$ cat config.mk
export PLATFORM = asap7
export DESIGN_NAME = column_parity_stage_flat
export DESIGN_NICKNAME = d
export VERILOG_FILES = /design/src/rtl/column_parity_stage_pkg.sv /design/src/rtl/column_parity_stage_if.sv /design/src/rtl/column_parity_stage_theta.sv /design/src/rtl/column_parity_stage.sv /design/src/flat_wrapper.sv
export SDC_FILE = /design/constraint.sdc
export NUM_CORES = 2
export LEC_CHECK = 0
export ABC_AREA = 0
export BUFFER_PORTS_ARGS = -buffer_cell BUFx2_ASAP7_75t_R
export CAP_MARGIN = 20
export CORE_UTILIZATION = 47
export CORNER = TC
export CTS_CLUSTER_SIZE = 12
export DETAILED_ROUTE_END_ITERATION = 12
export PLACE_DENSITY = 0.71
export SLEW_MARGIN = 0
export SYNTH_ARGS = -nofsm -noshare
export SYNTH_HDL_FRONTEND = slang
export SYNTH_SLANG_ARGS = --single-unit
$ cat constraint.sdc
# times in ps, capacitances in fF
create_clock -name clk -period 1200 [get_ports clk]
set_input_delay 60 -clock clk [delete_from_list [all_inputs] [get_ports clk]]
set_output_delay 60 -clock clk [all_outputs]
set_load 5 [all_outputs]
$ cat src/rtl/column_parity_stage_pkg.sv
// Shared encoder-stage constants, lane/slice types and the column-parity helper.
// Pure combinational definitions; no timing or flow control of their own.
package encoder_pkg;
  localparam int SLICES = 64;
  localparam int LANES  = 25;
  localparam int ROWS   = 5;
  localparam int COLS   = 5;
  localparam int IDX_W  = 6;

  typedef logic [LANES-1:0] slice_t;
  typedef logic [COLS-1:0]  col_t;
  typedef logic [IDX_W-1:0] idx_t;

  // Bit 5*y+x of a slice is lane (x,y); parity runs down each column x.
  function automatic col_t col_parity(input slice_t s);
    col_t p;
    p = '0;
    for (int y = 0; y < ROWS; y++) begin
      for (int x = 0; x < COLS; x++) begin
        p[x] = p[x] ^ s[COLS*y + x];
      end
    end
    return p;
  endfunction
endpackage

$ cat src/rtl/column_parity_stage_if.sv
// Slice request/response handshake bundle for column_parity_stage.
// Carries the bypass control only when COLUMN_PARITY_BYPASS_EN is defined.
interface column_parity_stage_if;
  import encoder_pkg::*;

  logic   start;
  slice_t dataIn;
  logic   ready;
  logic   putInput;
  logic   outReady;
  slice_t dataOut;
`ifdef COLUMN_PARITY_BYPASS_EN
  logic   bypass;

  modport slave  (input  start, dataIn, bypass,
                  output ready, putInput, outReady, dataOut);
  modport master (output start, dataIn, bypass,
                  input  ready, putInput, outReady, dataOut);
`else
  modport slave  (input  start, dataIn,
                  output ready, putInput, outReady, dataOut);
  modport master (output start, dataIn,
                  input  ready, putInput, outReady, dataOut);
`endif
endinterface

$ cat src/rtl/column_parity_stage_theta.sv
// Combinational theta for one slice: lane ^ C[x-1][z] ^ C[x+1][z-1].
// Zero latency, no flow control.
module theta_slice
  import encoder_pkg::*;
(
  input  slice_t i_slice,
  input  col_t   i_c_cur,
  input  col_t   i_c_prev,
  output slice_t o_theta
);
  always_comb begin
    o_theta = '0;
    for (int y = 0; y < ROWS; y++) begin
      for (int x = 0; x < COLS; x++) begin
        o_theta[COLS*y + x] = i_slice[COLS*y + x]
                            ^ i_c_cur[(x + COLS - 1) % COLS]
                            ^ i_c_prev[(x + 1) % COLS];
      end
    end
  end
endmodule

$ cat src/rtl/column_parity_stage.sv
// Theta stage: loads 64 slices (2 cycles each), then streams 64 theta slices after an outReady pulse.
// Optional COLUMN_PARITY_BYPASS_EN adds a bypass input sampled on start that streams slices unmodified.
module column_parity_stage
  import encoder_pkg::*;
(
  input  logic                   clk,
  input  logic                   rst,
  column_parity_stage_if.slave   bus
);
  typedef enum logic [2:0] {
    S_IDLE,
    S_REQ,
    S_CAP,
    S_OUTRDY,
    S_EMIT
  } state_t;

  localparam idx_t LAST_IDX = idx_t'(SLICES - 1);

  state_t r_state;
  idx_t   r_idx;
  logic   r_ready;
  logic   r_put;
  logic   r_outrdy;
  slice_t r_dout;

  // Storage is intentionally not reset; every entry is rewritten before it is read.
  slice_t r_slice_mem [SLICES];
  col_t   r_par_mem   [SLICES];

  idx_t   w_emit_idx;
  idx_t   w_prev_idx;
  slice_t w_slice;
  col_t   w_c_cur;
  col_t   w_c_prev;
  slice_t w_theta;
  slice_t w_emit_dat;

  // dataOut is registered, so look up the slice that will be shown next cycle.
  assign w_emit_idx = (r_state == S_OUTRDY) ? '0 : r_idx + idx_t'(1);
  assign w_prev_idx = w_emit_idx - idx_t'(1);
  assign w_slice    = r_slice_mem[w_emit_idx];
  assign w_c_cur    = r_par_mem[w_emit_idx];
  assign w_c_prev   = r_par_mem[w_prev_idx];

  theta_slice u_theta (
    .i_slice  (w_slice),
    .i_c_cur  (w_c_cur),
    .i_c_prev (w_c_prev),
    .o_theta  (w_theta)
  );

`ifdef COLUMN_PARITY_BYPASS_EN
  logic r_bypass;

  always_ff @(posedge clk or posedge rst) begin
    if (rst) begin
      r_bypass <= 1'b0;
    end else if (r_state == S_IDLE && bus.start) begin
      r_bypass <= bus.bypass;
    end
  end

  assign w_emit_dat = r_bypass ? w_slice : w_theta;
`else
  assign w_emit_dat = w_theta;
`endif

  always_ff @(posedge clk or posedge rst) begin
    if (rst) begin
      r_state  <= S_IDLE;
      r_idx    <= '0;
      r_ready  <= 1'b1;
      r_put    <= 1'b0;
      r_outrdy <= 1'b0;
      r_dout   <= '0;
    end else begin
      r_ready  <= 1'b0;
      r_put    <= 1'b0;
      r_outrdy <= 1'b0;
      r_dout   <= '0;
      case (r_state)
        S_IDLE: begin
          if (bus.start) begin
            r_state <= S_REQ;
            r_idx   <= '0;
            r_put   <= 1'b1;
          end else begin
            r_ready <= 1'b1;
          end
        end
        S_REQ: begin
          r_state <= S_CAP;
        end
        S_CAP: begin
          if (r_idx == LAST_IDX) begin
            r_state  <= S_OUTRDY;
            r_outrdy <= 1'b1;
          end else begin
            r_state <= S_REQ;
            r_idx   <= r_idx + idx_t'(1);
            r_put   <= 1'b1;
          end
        end
        S_OUTRDY: begin
          r_state <= S_EMIT;
          r_idx   <= '0;
          r_dout  <= w_emit_dat;
        end
        S_EMIT: begin
          r_idx <= r_idx + idx_t'(1);
          if (r_idx == LAST_IDX) begin
            r_state <= S_IDLE;
            r_ready <= 1'b1;
          end else begin
            r_dout <= w_emit_dat;
          end
        end
        default: begin
          r_state <= S_IDLE;
          r_ready <= 1'b1;
        end
      endcase
    end
  end

  always_ff @(posedge clk) begin
    if (r_state == S_CAP) begin
      r_slice_mem[r_idx] <= bus.dataIn;
      r_par_mem[r_idx]   <= col_parity(bus.dataIn);
    end
  end

  assign bus.ready    = r_ready;
  assign bus.putInput = r_put;
  assign bus.outReady = r_outrdy;
  assign bus.dataOut  = r_dout;
endmodule

$ cat src/flat_wrapper.sv
// flat-port wrapper written by rule: the top's interface ports become plain ports
module column_parity_stage_flat import encoder_pkg::*;
  (clk, rst, bus_start, bus_dataIn, bus_ready, bus_putInput, bus_outReady, bus_dataOut);
  column_parity_stage_if bus_i ();
  input  logic clk;
  input  logic rst;
  input wire logic [$bits(bus_i.start)-1:0] bus_start;
  input wire logic [$bits(bus_i.dataIn)-1:0] bus_dataIn;
  output wire logic [$bits(bus_i.ready)-1:0] bus_ready;
  output wire logic [$bits(bus_i.putInput)-1:0] bus_putInput;
  output wire logic [$bits(bus_i.outReady)-1:0] bus_outReady;
  output wire logic [$bits(bus_i.dataOut)-1:0] bus_dataOut;
  assign bus_i.start = bus_start;
  assign bus_i.dataIn = bus_dataIn;
  assign bus_ready = bus_i.ready;
  assign bus_putInput = bus_i.putInput;
  assign bus_outReady = bus_i.outReady;
  assign bus_dataOut = bus_i.dataOut;
  column_parity_stage u_core (.clk(clk), .rst(rst), .bus(bus_i));
endmodule
---- Yosys cells after proc, flatten, opt, wreduce, memory -nomap -nowiden ----
Memories as Yosys holds them, arrays and structs flattened.
Index checks and enable logic that the tools add are counted.
storage, ports and cells
  word-level logic and storage cells ...... 112
  memory bits (writable) .................. 1920
  register bits after elaboration ......... 37
  memory bits (read-only) ................. 0
  memories kept ........................... 2
  latch bits .............................. 0
  output and inout bits ................... 28
memory list
  memory              depth  width  read ports  clocked after memory_dff  wr ports  RTL line                   text
  u_core.r_slice_mem  64     25     1           0                         1         column_parity_stage.sv:28  slice_t r_slice_mem [SLICES];
  u_core.r_par_mem    64     5      2           0                         1         column_parity_stage.sv:29  col_t r_par_mem [SLICES];
cells by class
  bitwise logic cells ..................... 70
  $add $sub $neg .......................... 2
  multiply operators ...................... 0
  order comparisons ....................... 0
  multiplexer cells ....................... 19
  equal/unequal tests ..................... 8
  shift operators ......................... 0
  reductions and logical operators ........ 5
  divide/modulo/power cells ............... 0
operator list
  cell                                                    number
  bitwise XOR 1 bit                                       70
  case mux 25 bit (2 select lines)                        1
  2-to-1 mux 25 bit                                       1
  case mux 6 bit (4 select lines)                         1
  2-to-1 mux 6 bit                                        3
  case mux 3 bit (5 select lines)                         1
  2-to-1 mux 1 bit                                        7
  adder 6 x 1 -> 6 bit (second input constant)            1
  == test 3 x 2 -> 1 bit (second input constant)          2
  == test 6 bit (second input constant)                   1
  2-to-1 mux 3 bit                                        2
  subtractor 6 x 1 -> 6 bit (second input constant)       1
  inequality test 2 bit (second input constant)           2
  nonzero test 4 bit                                      1
  == test 3 x 1 -> 1 bit (second input constant)          1
  == test 3 bit (second input constant)                   1
  logical NOT 3 bit                                       1
  case mux 1 bit (3 select lines)                         1
  AND reduction 3 bit                                     1
  OR reduction 3 bit                                      1
  2-to-1 mux 2 bit                                        1
  inequality test 2 x 1 -> 1 bit (second input constant)  1
  case mux 1 bit (2 select lines)                         1
  AND reduction 2 bit                                     1

---- Longest topological paths before layout ----
An unclocked memory read counts as a cell.
  depth in word-level cells ............... 7
  gate-level depth with buffers ........... 14
  depth with buffers taken out ............ 9

---- Modules after synthesis ----
From an unflattened synthesis, not the netlist that was laid out.
unflattened totals
  cell total of the unflattened synthesis .. 10439
  area total of the unflattened synthesis .. 1346.171 um^2
modules (own cells, without submodules)
  module               times used  area each (um^2)  cells an instance  sequential area each (um^2)
  column_parity_stage  1           1341.287          10409              573.898
  theta_slice          1           4.884             30                 0.000

---- Worst setup path after synthesis ----
Ideal clock, no wire load.
  path kind ............................... register to register
  from .................................... register u_core.r_idx[0]
  to ...................................... register u_core.r_dout[17], in the netlist u_core.bus.dataOut[17]
  required time ........................... 1172.5 ps
  period minus slack after synthesis ...... 464.9 ps
  cell stages (with the launch flop) ...... 13
  setup slack ............................. 735.1 ps
  arrival ................................. 437.4 ps
  cell sequence ........................... DFFASRHQNx1 > BUFx3 > NOR2x1 > XNOR2x2 > NAND2x1 > BUFx2 > BUFx3 > NOR2x1 > AO221x1 > OA211x2 > OR4x1 > OR4x1 > OAI21x1
on the way
  cells in the longest elaborated chain, start to end .. 7
  elaborated cells between the ends (all ways) .. 10
RTL lines
  item                                                           RTL line                         text
  start: declaration                                             column_parity_stage.sv:21        idx_t r_idx;
  start signal: assignment                                       column_parity_stage.sv:101       r_idx <= r_idx + idx_t'(1);
  start signal: assignment                                       column_parity_stage.sv:111       r_idx <= r_idx + idx_t'(1);
  adder 6 x 1 -> 6 bit                                           column_parity_stage.sv:40        assign w_emit_idx = (r_state == S_OUTRDY) ? '0 : r_idx + idx_t'(1);
  2-to-1 mux 6 bit                                               column_parity_stage.sv:40
  subtractor 6 x 1 -> 6 bit (tied with other cells)              column_parity_stage.sv:41        assign w_prev_idx = w_emit_idx - idx_t'(1);
  memory read (64 x 5 bit) or bitwise XOR 1 bit (tied branches)  n/a
  bitwise XOR 1 bit                                              column_parity_stage_theta.sv:17  ^ i_c_prev[(x + 1) % COLS];
  2-to-1 mux 25 bit                                              column_parity_stage.sv:112       if (r_idx == LAST_IDX) begin
  case mux 25 bit (2 select lines) *                             column_parity_stage.sv:82        case (r_state)
  end signal: assignment                                         column_parity_stage.sv:108       r_dout <= w_emit_dat;
  end signal: assignment                                         column_parity_stage.sv:116       r_dout <= w_emit_dat;
  end: declaration                                               column_parity_stage.sv:25        slice_t r_dout;
Mark *: on every way between the ends. The rest lies on a longest branch, timed or not.
A chain may end at the register's enable or synchronous reset.

---- Worst setup path in the final report ----
  from .................................... register u_core.r_state[2]
  to ...................................... register u_core.r_dout[15], in the netlist u_core.bus.dataOut[15]
on the way
  cells in the longest elaborated chain, start to end .. 7
  elaborated cells between the ends (all ways) .. 10
RTL lines
  item                                                           RTL line                                              text
  start: declaration                                             column_parity_stage.sv:20                             state_t r_state;
  start signal: assignment                                       column_parity_stage.sv:71                             r_state <= S_IDLE;
  start signal: assignment                                       column_parity_stage.sv:85                             r_state <= S_REQ;
  start signal: assignment                                       column_parity_stage.sv:93                             r_state <= S_CAP;
  == test 3 x 2 -> 1 bit                                         column_parity_stage.sv:40, column_parity_stage.sv:82
  2-to-1 mux 6 bit                                               column_parity_stage.sv:40
  subtractor 6 x 1 -> 6 bit (tied with other cells)              column_parity_stage.sv:41
  memory read (64 x 5 bit) or bitwise XOR 1 bit (tied branches)  n/a
  bitwise XOR 1 bit                                              column_parity_stage_theta.sv:17
  2-to-1 mux 25 bit                                              column_parity_stage.sv:112
  case mux 25 bit (2 select lines) *                             column_parity_stage.sv:82
Marked as above.

==> reports/qor.yml <==
min_path:
  worstHoldPathType: "in -> async"
floorplanning:
  die-area_mm2: 0.00321
  die_y_um: 56.7
  initial_utilization: 0.472
  core-area_mm2: 0.00298
  fp.dieW_um: 56.7
  rows: 202
  num_io_pins: 56
clock_network:
  h-tree-depth: 4
  insertion_delay_ps: 131
  clock-sinks: 1957
  cts_hold_buffers: 42
  cts_buffers: 189
  cts_buffer_depth: 4
  clk_pin_slew_ps: 13
  postCtsSetupBuffers: 0
  root_buffer: "BUFx16f"
  cts_tree: "built"
  ctsResizeCount: 0
finish:
  fin_util: 0.489
  n_antenna_cell: 0
  nNetsFinal: 10197
  n_fill_cell: 13557
  seqCellArea_um2: 574
  multi_input_area_um2: 740
  layout-drive-gt1-share: 0.212
  area_growth_pct: 3.65
synth:
  ys_seq_elements: 1957
  synth_comb_area_leader: "compound AO/OA/AOI/OAI gates"
  synthFlopType: "DFFHQNx1"
  ys_types: 43
  synth_top_area_share: 0.398
  netlist_instances: 10800
  netlist_top_cells_area: "DFFHQNx1 (40%), AO21x1 (15%), NOR2x1 (13%)"
  yosysMostFrequentCell: "AO21x1"
  synthArstFlopShare: 0.0189
  ys_seq_area_frac: 0.408
  synth_commonest_cells: "AO21x1 (2412), NOR2x1 (2031), DFFHQNx1 (1920), BUFx2 (1128), AND2x2 (743)"
  yosysWarnings: 1
  synth_fa_ha_area_frac: 0
  synth_simple_gate_area_frac: 0.229
  avgSynthCellArea_um2: 0.130
  yosysTopAreaCell: "DFFHQNx1"
  synth_xor_area_frac: 0.00365
  syn_area_mm2: 0.00141
  synth_compound_area_frac: 0.293
pwr:
  p_clk_frac: 0.299
  power_frac_comb: 0.421
  p_switching_mw: 2.59
  leakagePower_nw: 1420
  power_frac_seq: 0.280
  total_power_mw: 7.81
  p_int_mw: 5.22
  peakVddDrop_mv: 4.17
  swShare: 0.332
  powerDensity_mw_per_mm2: 5360
sta:
  holdWs_ps: 12.9
  fin_tns_setup_ps: 0
  max_freq_mhz: 1160
  finClkSkew_ps: 16.6
  period_needed_ps: 859
  setup_viol: 0
  hold_viol_final: 0
  finalMaxSlewViolations: 204
  tightest_slew_ps: 472
  min_period_over_period: 0.716
  layout_setup_ws_ps: 341
  slew_headroom: -0.475
  rsz0062_at_grt: "no"
drt:
  detail_route.wl_per_cell_um: 3.55
  wl_m3_um: 18200
  m2Wirelength_um: 13100
  initialDrtViolationCount: 2979
  drc: 0
  wl_um: 38300
  antenna_left: 0
  routed_via_density: 9.26
  vias: 99971
  firstDrtPassIters: 5
  m4WireLength_um: 5980
global_route:
  gr-total-overflow: 0
  grt_start_max_net_pins: 175
  grt_pass1_wl_um: 54600
  grtUsageTotal: 0.137
  grt_pass1_vias: 87458
worst_setup_path:
  cp.required_ps: 1296
  ff2ff_setup_slack_ps: 341
  cp_max_fo: 52
  crit_path_end_kind: "flop"
  r2r-end: "u_core.bus.dataOut[15]$_DFF_PP0_"
  startpoint_type: "flop"
  arrival_ps: 955
  worstSetupPathType: "reg -> reg"
  reg2reg_from: "u_core.r_state[2]$_DFFE_PP0P_"
  r2r_cells: 10
place:
  place_ws_ps: 397
  hpwl_um: 21700
  port-buffer-count: 55
  gp_congestion: 0.588
job:
  maxCapViolCount: 0
run_status:
  status: "finished, violations left"
  violations: "max-slew violations"
-- flip-flops by register name (all words and copies together), names as in the netlist --
register / cells
u_core.r_par_mem: 320
u_core.r_slice_mem: 1600
u_core.bus.dataOut: 25
u_core.r_idx: 6
u_core.r_state: 3
u_core.bus.putInput: 1
u_core.bus.ready: 1
u_core.bus.outReady: 1
-- layout by cell type (no fill, tap or decap), types with 52 or more instances in the layout --
cell type	count
AO221x1	298
AO21x1	2412
AO32x1	128
INVx1	156
AND2x2	743
OR4x1	93
DFFHQNx1	1920
OA31x2	86
BUFx6f	54
BUFx2	114
OA21x2	206
BUFx24	181
AOI221x1	52
OR2x2	127
BUFx3	124
OA211x2	266
NOR2x1	2031
OAI21x1	72
NAND2x1	547
-- final cells by class --
cell class | instances | share of cell area
inverter | 162 | 0.00503
sequential | 1957 | 0.394
timing repair buffer | 299 | 0.0219
clock inverter | 4 | 0.000720
tap | 608 | 0.0122
clock buffer | 211 | 0.0575
multi-input combinational | 7523 | 0.508
tie | 37 | 0.00111
-- per-stage QoR --
step,instance area [um^2],instances
final,1460,10801
after global routing,1460,10801
after CTS,1450,10796
after detailed placement,1370,10539
after global placement,1370,10539
after floorplan,1410,10836
-- worst max-delay path, cell delays in order (launching register included) --
cell and delay, ps:
DFFASRHQNx1 109, INVx2 108, BUFx3 64, OA31x2 130, BUFx10 66, OA31x2 75, OAI21x1 13, OA211x2 54
OR4x1 48, OR4x1 44, OAI21x1 10
-- power by group through the flow --
stage | clock network [mW] | registers (mW) | logic [mW]
final | 2.34 | 2.19 | 3.29
after global routing | 2.40 | 2.19 | 3.36
after CTS | 2.34 | 2.19 | 3.20
after floorplan | 0 | 2.22 | 2.79
after global placement | 0 | 2.24 | 3.17
after detailed placement | 0 | 2.24 | 3.18
-- worst max-delay path by stage --
stage	startpoint	to
after floorplan	u_core.r_idx[0]$_DFFE_PP0P_	u_core.bus.dataOut[17]$_DFF_PP0_
after global placement	u_core.r_state[2]$_DFFE_PP0P_	u_core.bus.dataOut[19]$_DFF_PP0_
after detailed placement	u_core.r_state[2]$_DFFE_PP0P_	u_core.bus.dataOut[14]$_DFF_PP0_
after CTS	u_core.r_state[2]$_DFFE_PP0P_	u_core.bus.dataOut[14]$_DFF_PP0_
after global routing	u_core.r_state[2]$_DFFE_PP0P_	u_core.bus.dataOut[14]$_DFF_PP0_
final	u_core.r_state[2]$_DFFE_PP0P_	u_core.bus.dataOut[15]$_DFF_PP0_
-- kinds of logic (layout without fill, tap and decap cells) --
kind of cell / after synthesis / count (layout)
buf+inv: 1319 / 676
simple gates: 3653 / 3653
other cells: 1 / 37
xor+xnor: 32 / 32
flops: 1957 / 1957
compound gates: 3838 / 3838
-- per-layer routing --
metal | track usage | up-vias
M7 | 0 | -
M6 | 0 | 2
M5 | 0.0249 | 9
M4 | 0.0463 | 727
M3 | 0.281 | 8415
M2 | 0.317 | 55164
M1 | - | 35654
Power figures use the tool's default switching activity.
